$ cat src/rtl/pipelined_mult_array_if.sv
// Operand/result channel of the pipelined multiplier: valid/ready on both sides,
// with a sideband tag that travels with each operation.
interface pipelined_mult_array_if #(
    parameter int WIDTH = 11,
    parameter int TAG_W = 4
);
    logic                 in_valid;
    logic                 in_ready;
    logic                 in_signed;
    logic [WIDTH-1:0]     in_a;
    logic [WIDTH-1:0]     in_b;
    logic [TAG_W-1:0]     in_tag;
    logic                 out_valid;
    logic                 out_ready;
    logic [2*WIDTH-1:0]   out_prod;
    logic [TAG_W-1:0]     out_tag;

    modport master (
        output in_valid, in_signed, in_a, in_b, in_tag, out_ready,
        input  in_ready, out_valid, out_prod, out_tag
    );

    modport slave (
        input  in_valid, in_signed, in_a, in_b, in_tag, out_ready,
        output in_ready, out_valid, out_prod, out_tag
    );
endinterface

$ cat src/rtl/pipelined_mult_array.sv
// Exact WIDTH x WIDTH multiplier (unsigned or Baugh-Wooley signed per op): carry-save
// tree plus final adder over LATENCY stages, with a global stall on output backpressure.
module pipelined_mult_array #(
    parameter int WIDTH   = 11,
    parameter int LATENCY = 3,
    parameter int TAG_W   = 4
) (
    input  logic                    clk,
    input  logic                    rst,
    pipelined_mult_array_if.slave   bus
);
    localparam int P   = 2 * WIDTH;
    localparam int NPP = WIDTH + 1;

    function automatic int next_rows(input int r);
        return (r / 3) * 2 + (r % 3);
    endfunction

    function automatic int rows_at(input int lvl);
        int r;
        r = NPP;
        for (int k = 0; k < lvl; k++) r = next_rows(r);
        return r;
    endfunction

    function automatic int count_levels(input int r0);
        int r;
        int n;
        r = r0;
        n = 0;
        while (r > 2) begin
            r = next_rows(r);
            n++;
        end
        return n;
    endfunction

    localparam int NLEV = count_levels(NPP);
    // LATENCY=2 registers only after the full tree; otherwise the tree is cut at mid-depth.
    localparam int CUT  = (LATENCY == 2) ? NLEV : NLEV / 2;

    if (WIDTH < 4 || WIDTH > 32 || LATENCY < 2 || LATENCY > 4) begin : g_bad_param
        $error("pipelined_mult_array: WIDTH must be 4..32 and LATENCY 2..4");
    end

    genvar gl, gi;

    logic adv;
    assign adv          = bus.out_ready | ~bus.out_valid;
    assign bus.in_ready = adv;

    // ---------------- valid / tag pipeline ----------------
    logic [LATENCY:1] v_reg;
    logic [TAG_W-1:0] tag_reg [1:LATENCY];

    always_ff @(posedge clk or posedge rst) begin
        if (rst) begin
            v_reg <= '0;
            for (int k = 1; k <= LATENCY; k++) tag_reg[k] <= '0;
        end else if (adv) begin
            v_reg      <= {v_reg[LATENCY-1:1], bus.in_valid};
            tag_reg[1] <= bus.in_tag;
            for (int k = 2; k <= LATENCY; k++) tag_reg[k] <= tag_reg[k-1];
        end
    end

    // ---------------- partial products ----------------
    logic [P-1:0] node [0:NLEV][0:NPP-1];
    logic [P-1:0] tap  [0:NLEV][0:NPP-1];

    for (gi = 0; gi < WIDTH; gi++) begin : g_pp
        logic [WIDTH-1:0] pp_row;
        always_comb begin
            pp_row = '0;
            // Signed mode complements the cross terms touching exactly one operand MSB.
            for (int i = 0; i < WIDTH; i++)
                pp_row[i] = (bus.in_a[i] & bus.in_b[gi]) ^
                            (bus.in_signed & ((i == WIDTH - 1) != (gi == WIDTH - 1)));
        end
        assign node[0][gi] = {{WIDTH{1'b0}}, pp_row} << gi;
    end

    // Baugh-Wooley correction: +2^WIDTH + 2^(2*WIDTH-1), modulo 2^(2*WIDTH).
    assign node[0][WIDTH] = bus.in_signed ? ((P'(1) << WIDTH) | (P'(1) << (P - 1))) : '0;

    // ---------------- carry-save reduction tree ----------------
    for (gl = 0; gl < NLEV; gl++) begin : g_lvl
        localparam int R   = rows_at(gl);
        localparam int G   = R / 3;
        localparam int REM = R % 3;
        localparam int RN  = rows_at(gl + 1);

        for (gi = 0; gi < G; gi++) begin : g_csa
            logic [P-1:0] x, y, z;
            assign x = tap[gl][3*gi];
            assign y = tap[gl][3*gi+1];
            assign z = tap[gl][3*gi+2];
            assign node[gl+1][2*gi]   = x ^ y ^ z;
            assign node[gl+1][2*gi+1] = ((x & y) | (x & z) | (y & z)) << 1;
        end
        for (gi = 0; gi < REM; gi++) begin : g_pass
            assign node[gl+1][2*G+gi] = tap[gl][3*G+gi];
        end
        for (gi = RN; gi < NPP; gi++) begin : g_zero
            assign node[gl+1][gi] = '0;
        end
    end

    logic [P-1:0] mid_reg [0:NPP-1];

    if (LATENCY >= 3) begin : g_mid
        always_ff @(posedge clk or posedge rst) begin
            if (rst) begin
                for (int k = 0; k < NPP; k++) mid_reg[k] <= '0;
            end else if (adv) begin
                for (int k = 0; k < NPP; k++) mid_reg[k] <= node[CUT][k];
            end
        end
    end else begin : g_nomid
        always_comb begin
            for (int k = 0; k < NPP; k++) mid_reg[k] = '0;
        end
    end

    for (gl = 0; gl <= NLEV; gl++) begin : g_tap
        for (gi = 0; gi < NPP; gi++) begin : g_row
            if (gl == CUT && LATENCY >= 3) begin : g_reg
                assign tap[gl][gi] = mid_reg[gi];
            end else begin : g_wire
                assign tap[gl][gi] = node[gl][gi];
            end
        end
    end

    // ---------------- two-vector register and final adder ----------------
    logic [P-1:0] s_reg, c_reg;
    logic [P-1:0] prod_reg;

    always_ff @(posedge clk or posedge rst) begin
        if (rst) begin
            s_reg <= '0;
            c_reg <= '0;
        end else if (adv) begin
            s_reg <= tap[NLEV][0];
            c_reg <= tap[NLEV][1];
        end
    end

    if (LATENCY == 4) begin : g_split
        logic [WIDTH:0]   lo_sum;
        logic [WIDTH-1:0] lo_reg, s_hi_reg, c_hi_reg;
        logic             cy_reg;

        assign lo_sum = {1'b0, s_reg[WIDTH-1:0]} + {1'b0, c_reg[WIDTH-1:0]};

        always_ff @(posedge clk or posedge rst) begin
            if (rst) begin
                lo_reg   <= '0;
                cy_reg   <= 1'b0;
                s_hi_reg <= '0;
                c_hi_reg <= '0;
                prod_reg <= '0;
            end else if (adv) begin
                lo_reg   <= lo_sum[WIDTH-1:0];
                cy_reg   <= lo_sum[WIDTH];
                s_hi_reg <= s_reg[P-1:WIDTH];
                c_hi_reg <= c_reg[P-1:WIDTH];
                prod_reg <= {s_hi_reg + c_hi_reg + {{(WIDTH-1){1'b0}}, cy_reg}, lo_reg};
            end
        end
    end else begin : g_full
        always_ff @(posedge clk or posedge rst) begin
            if (rst)      prod_reg <= '0;
            else if (adv) prod_reg <= s_reg + c_reg;
        end
    end

    assign bus.out_valid = v_reg[LATENCY];
    assign bus.out_prod  = prod_reg;
    assign bus.out_tag   = tag_reg[LATENCY];
endmodule
$ cat src/flat_wrapper.sv
// flat-port wrapper written by rule: the top's interface ports become plain ports
module pipelined_mult_array_flat 
#(
    parameter int WIDTH   = 11,
    parameter int LATENCY = 3,
    parameter int TAG_W   = 4
)
  (clk, rst, bus_in_valid, bus_in_signed, bus_in_a, bus_in_b, bus_in_tag, bus_out_ready, bus_in_ready, bus_out_valid, bus_out_prod, bus_out_tag);
  pipelined_mult_array_if #(.WIDTH(WIDTH), .TAG_W(TAG_W)) bus_i ();
  input  logic clk;
  input  logic rst;
  input wire logic [$bits(bus_i.in_valid)-1:0] bus_in_valid;
  input wire logic [$bits(bus_i.in_signed)-1:0] bus_in_signed;
  input wire logic [$bits(bus_i.in_a)-1:0] bus_in_a;
  input wire logic [$bits(bus_i.in_b)-1:0] bus_in_b;
  input wire logic [$bits(bus_i.in_tag)-1:0] bus_in_tag;
  input wire logic [$bits(bus_i.out_ready)-1:0] bus_out_ready;
  output wire logic [$bits(bus_i.in_ready)-1:0] bus_in_ready;
  output wire logic [$bits(bus_i.out_valid)-1:0] bus_out_valid;
  output wire logic [$bits(bus_i.out_prod)-1:0] bus_out_prod;
  output wire logic [$bits(bus_i.out_tag)-1:0] bus_out_tag;
  assign bus_i.in_valid = bus_in_valid;
  assign bus_i.in_signed = bus_in_signed;
  assign bus_i.in_a = bus_in_a;
  assign bus_i.in_b = bus_in_b;
  assign bus_i.in_tag = bus_in_tag;
  assign bus_i.out_ready = bus_out_ready;
  assign bus_in_ready = bus_i.in_ready;
  assign bus_out_valid = bus_i.out_valid;
  assign bus_out_prod = bus_i.out_prod;
  assign bus_out_tag = bus_i.out_tag;
  pipelined_mult_array #(.WIDTH(WIDTH), .LATENCY(LATENCY), .TAG_W(TAG_W)) u_core (.clk(clk), .rst(rst), .bus(bus_i));
endmodule
$ cat config.mk
export PLATFORM = asap7
export DESIGN_NAME = pipelined_mult_array_flat
export DESIGN_NICKNAME = d
export VERILOG_FILES = /design/src/rtl/pipelined_mult_array_if.sv /design/src/rtl/pipelined_mult_array.sv /design/src/flat_wrapper.sv
export SDC_FILE = /design/constraint.sdc
export NUM_CORES = 1
export LEC_CHECK = 0
export ABC_CLOCK_PERIOD_IN_PS = 960
export BUFFER_PORTS_ARGS = -buffer_cell BUFx2_ASAP7_75t_R
export CORE_MARGIN = 2
export CORE_UTILIZATION = 55
export CORNER = WC
export DETAILED_ROUTE_END_ITERATION = 8
export GPL_TIMING_DRIVEN = 0
export MAX_ROUTING_LAYER = M5
export PLACE_DENSITY = 0.78
export SLEW_MARGIN = 20
export SYNTH_ARGS = -nofsm -noshare
export SYNTH_HDL_FRONTEND = slang
export SYNTH_SLANG_ARGS = --single-unit
$ cat constraint.sdc
# times in ps, capacitances in fF
create_clock -name clk -period 960 [get_ports clk]
set_input_delay 96 -clock clk [delete_from_list [all_inputs] [get_ports clk]]
set_output_delay 96 -clock clk [all_outputs]
set_load 1 [all_outputs]
======== Word-level counts from Yosys, hierarchy flattened ========
Cells that the tools add are included.
operators by class
  $add $sub $neg .......................... 1
  mux-type cells .......................... 1
  bitwise logic cells ..................... 213
operators by type and width
  kind              count
  $and 21x21->21    18
  $or 21x21->21     17
  $xor 22x22->22    9
  $and 1x1->1       121
  $and 20x21->21    2
  $add 22x22->22    1
  $mux 22           1
  $xor 13x22->22    1
  $xor 21x22->22    1
  $xor 22x16->22    1
  $xor 22x19->22    1
  $and 21x16->21    1
  $or 21x13->21     1
  $or 21x16->21     1
  $or 21x19->21     1
  $xor 20x21->21    1
  $xor 1x1->1       20
  $and 17x19->19    1
  $and 18x19->19    1
  $xor 18x19->19    1
  $and 17x18->18    1
  $xor 17x18->18    1
  $and 14x16->16    1
  $and 15x16->16    1
  other kinds (10)  10
storage, ports and cells
  flip-flop bits (word level) ............. 209
  word-level logic and storage cells ...... 228

======== Longest topological paths before layout ========
  depth in word-level cells ............... 9
  gate-level depth with buffers ........... 9
  mapped depth without buffers ............ 8

======== Worst setup path before layout ========
Ideal clock, no wire load.
  kind .................................... in2reg
  start point ............................. input port bus_in_signed
  end point ............................... register u_core.mid_reg (netlist bit u_core.g_lvl[2].g_csa[0].x[11])
  setup time .............................. 34.4 ps
  arrival time ............................ 457.8 ps
  required time ........................... 925.6 ps
  path slack .............................. 467.8 ps
  stages on the path ...................... 7
  path buffers ............................ 2
  path through ............................ BUFx2 -> BUFx2 -> XNOR2x2 -> FAx1 -> FAx1 -> NAND2x1 -> OA21x2
between the ends
  cells in the longest elaborated chain, start to end .. 6
  elaborated cells between the ends (all ways) .. 10
  classes of those cells .................. bitwise (10)
RTL lines
  element                                           RTL line                     RTL
  from (decl)                                       flat_wrapper.sv:13           input wire logic [$bits(bus_i.in_signed)-1:0] bus_in_signed;
  $xor 1x1->1                                       pipelined_mult_array.sv:77   pp_row[i] = (bus.in_a[i] & bus.in_b[gi]) ^
  $and 11x12->12 or $and 11x13->13 (tied branches)  pipelined_mult_array.sv:99   assign node[gl+1][2*gi+1] = ((x & y) | (x & z) | (y & z)) << 1;
  $or 21x21->21                                     pipelined_mult_array.sv:99
  $or 21x13->21                                     pipelined_mult_array.sv:99
  $xor 13x22->22 (*)                                pipelined_mult_array.sv:98   assign node[gl+1][2*gi] = x ^ y ^ z;
  $xor 22x16->22 (*)                                pipelined_mult_array.sv:98
  to (decl)                                         pipelined_mult_array.sv:109  logic [P-1:0] mid_reg [0:NPP-1];
Mark *: on every way between the ends. The rest lies on a longest branch, timed or not.
A chain may end at the register's enable or synchronous reset.

======== Final worst setup path ========
  start point ............................. register u_core.v_reg[3] in the netlist's numbering
  end point ............................... output port bus_in_ready
between the ends
  cells in the longest elaborated chain, start to end .. 2
RTL lines
  element                 RTL line                    RTL
  from (decl)             pipelined_mult_array.sv:53  logic [LATENCY:1] v_reg;
  from (signal assigned)  pipelined_mult_array.sv:61  v_reg <= {v_reg[LATENCY-1:1], bus.in_valid};
  $not 1->1               pipelined_mult_array.sv:49  assign adv = bus.out_ready | ~bus.out_valid;
  $or 1x1->1              pipelined_mult_array.sv:49
  to (decl)               flat_wrapper.sv:18          output wire logic [$bits(bus_i.in_ready)-1:0] bus_in_ready;
Every way passes these cells.

==> reports/results.ini <==
[outcome]
status = completed

[placed_design]
routabilityCongestion = 0.664
dp_hpwl_um = 2410
portBuffers = 57
place_area_um2 = 168

[die]
die_area_um2 = 425
die_w_um = 20.6
die_h_um = 20.6
rows = 60
pin_count = 59
start_util = 0.568
core_um2 = 268

[synth]
synth_fa_ha_area_frac = 0.115
synth_seq_cells = 152
synth_comb_area_leader = simple AND/OR/NAND/NOR gates
syn_area_per_cell_um2 = 0.142
synth_warnings = 1
synth.distinct_cells = 36
synth-simple-area-share = 0.198
syn_area_um2 = 152
synthCells = 1067
seq_area_frac_synth = 0.379
synth_compound_area_frac = 0.133
synth-xor-area-share = 0.106

[timing]
post-route-min-period_ps = 661
hold_viol = 0
maxSlewViolCount = 0
rsz0062_at_grt = no
tightest_slew_ps = 137
skew_ps = 8.50
period_share = 0.689
slew_headroom = 0.572
setup_viol = 0
fmaxAchievable_ghz = 1.51

[clock_tree]
cts_setup_buffers = 0
clkTransAtPathRegs_ps = 23
numClockSinks = 152
clockRootBuffer = BUFx4
htreeDepth = 4
cts_buffer_depth = 2
cts_made_buffers = 17
cts_tree = done
post_cts_resized = 0
clock_latency_ps = 125

[critical_path]
arrival_ps = 565
cp_slowest_cell = BUFx2
cpMostUsedCell = BUFx2
cp_max_fo = 10
cp-end-kind = primary output
path_delay_family = buffers and inverters
critPathLaunchType = flip-flop
crit_buf_inv = 5
path_class = flip-flop to primary output
worstPathRequired_ps = 864
crit_path_max_incr_delay_ps = 95
crit_chain = NOR2x1 > INVx1 > BUFx2 > BUFx2 > BUFx2 > BUFx2

[global_route]
grt-ovfl-total = 0
grt_pass1_wl_um = 4910
grt_max_degree = 32
grt_usage = 0.118
grt_pass1_vias = 9057

[power_and_ir_drop]
p_leak_nw = 1560
p_per_area_mw_per_mm2 = 4860
total_power_w = 0.000843
vdd_drop_max_v = 0.00293

[layout]
area_delta_synth_final_pct = 14.1
diodes = 0
largest_register_ffs = 29
post-route-cell-area_um2 = 174
fin_nets = 1409
drive_above_1_share = 0.370
final_cell_mix = 152 x DFFASRHQNx1, 152 x TIEHIx1, 151 x AND2x2

[routing]
drtIter0Drc = 308
ant_nets = 0
via_per_inst = 6.84
wl_per_cell_um = 2.18
drc_errors = 0
via_count = 9814
drt-pass1-iter-count = 6
wirelength_um = 3130

[worst_hold_path]
hold_class = input pin to flip-flop

[flow_run]
cap_violations = 0

-- worst reg2reg max path: cells and delay by family (launching register included) --
family | cells | stage delay (ps)
AO/OA/AOI/OAI | 2 | 80
adder cells (fa/ha/maj) | 2 | 112
AND/OR/NAND/NOR | 4 | 159
buffers and inverters | 1 | 24
flip-flops | 1 | 118
-- cell families (layout without fill, tap and decap cells) --
group	after synthesis	in the layout
fa+ha+maj	92	92
simple gates	340	340
xor+xnor	100	100
other cells	1	152
flops	152	152
buf+inv	193	290
compound gates	189	189
-- routing by layer --
metal | vias up | routed length [um] | GRT usage
M1 | 3503 | - | -
M2 | 5580 | 1040 | 0.216
M3 | 682 | 1560 | 0.183
M4 | 49 | 479 | 0.0243
M5 | 0 | 57 | 0.0170
M6 | 0 | 0 | -
M7 | - | 0 | -
-- through the flow --
stage	worst slack (ps)	hold slack, ps	cells	util	setup TNS [ps]
finish	299	6.43	1435	0.648	0
global route	276	0.560	1435	0.648	0
CTS	294	4.44	1435	0.648	0
detailed placement	402	81.5	1400	0.627	0
global placement	-82.7	79.0	1395	0.621	-11067
floorplan	137	77.1	1218	-	0
-- worst paths after layout --
kind | start | to | slack [ps] | cells past startpoint
worst max-delay path | u_core.v_reg[3]$_DFFE_PP0P_ | bus_in_ready | 299 | 6
worst min-delay path | bus_in_tag[3] | u_core.tag_reg[11]$_DFFE_PP0P_ | 6 | 2
worst max register to register | u_core.s_reg[6]$_DFFE_PP0P_ | u_core.bus.out_prod[20]$_DFFE_PP0P_ | 434 | 9
worst min register to register | u_core.v_reg[2]$_DFFE_PP0P_ | u_core.v_reg[3]$_DFFE_PP0P_ | 80 | 1
max in group asynchronous | rst | u_core.g_lvl[2].g_csa[1].y[15]$_DFFE_PP0P_ | 754 | 6
min in group asynchronous | rst | u_core.tag_reg[5]$_DFFE_PP0P_ | 10 | 3
-- synthesized netlist by cell type, drive strengths merged --
| cell type | number | area (um2) |
|---|---|---|
| AND2 | 151 | 13.2 |
| AND3 | 24 | 2.10 |
| AND4 | 8 | 0.816 |
| AO21 | 95 | 8.31 |
| AO211 | 2 | 0.467 |
| AO22 | 1 | 0.146 |
| AO221 | 5 | 0.729 |
| AO31 | 3 | 0.700 |
| AO32 | 1 | 0.117 |
| AOI21 | 33 | 3.85 |
| AOI211 | 3 | 0.525 |
| BUF | 67 | 4.90 |
| DFFASRHQN | 152 | 57.6 |
| FA | 74 | 15.1 |
| INV | 126 | 5.51 |
| MAJ | 18 | 2.36 |
| NAND2 | 76 | 6.65 |
| NAND3 | 3 | 0.481 |
| NOR2 | 51 | 4.46 |
| OA21 | 26 | 2.65 |
| OA211 | 5 | 0.583 |
| OA22 | 4 | 0.583 |
| OA221 | 1 | 0.233 |
| OA222 | 1 | 0.175 |
| OA31 | 1 | 0.219 |
| OAI21 | 7 | 0.816 |
| OAI22 | 1 | 0.146 |
| OR2 | 10 | 0.875 |
| OR3 | 13 | 1.14 |
| OR4 | 2 | 0.204 |
| OR5 | 2 | 0.233 |
| TIEHI | 1 | 0.0437 |
| XNOR2 | 72 | 11.6 |
| XOR2 | 28 | 4.49 |
-- report_power, final --
part | total [W] | switching, W | internal [W]
Combinational | 0.000457 | 0.000221 | 0.000235
Clock | 0.000137 | 0.0000544 | 0.0000824
Sequential | 0.000249 | 0.0000409 | 0.000208
Total | 0.000843 | 0.000317 | 0.000525
-- area by class of cell --
| cell class | instances | area, um2 |
|---|---|---|
| Clock buffer | 26 | 4.86 |
| Tie cell | 152 | 6.65 |
| Sequential cell | 152 | 57.6 |
| Timing Repair Buffer | 67 | 6.12 |
| Buffer | 67 | 4.90 |
| Fill cell | 1396 | 94.2 |
| Inverter | 126 | 5.55 |
| Multi-Input combinational cell | 721 | 84.0 |
| Tap cell | 120 | 3.50 |
| Clock inverter | 4 | 0.350 |
-- what timing repair did --
item | 4_1_cts | 5_1_grt
endpoints found under the hold margin | 15 | 0
hold buffers | 5 | 0
setup endpoints to repair | 0 | 0
Power figures use the tool's default switching activity.
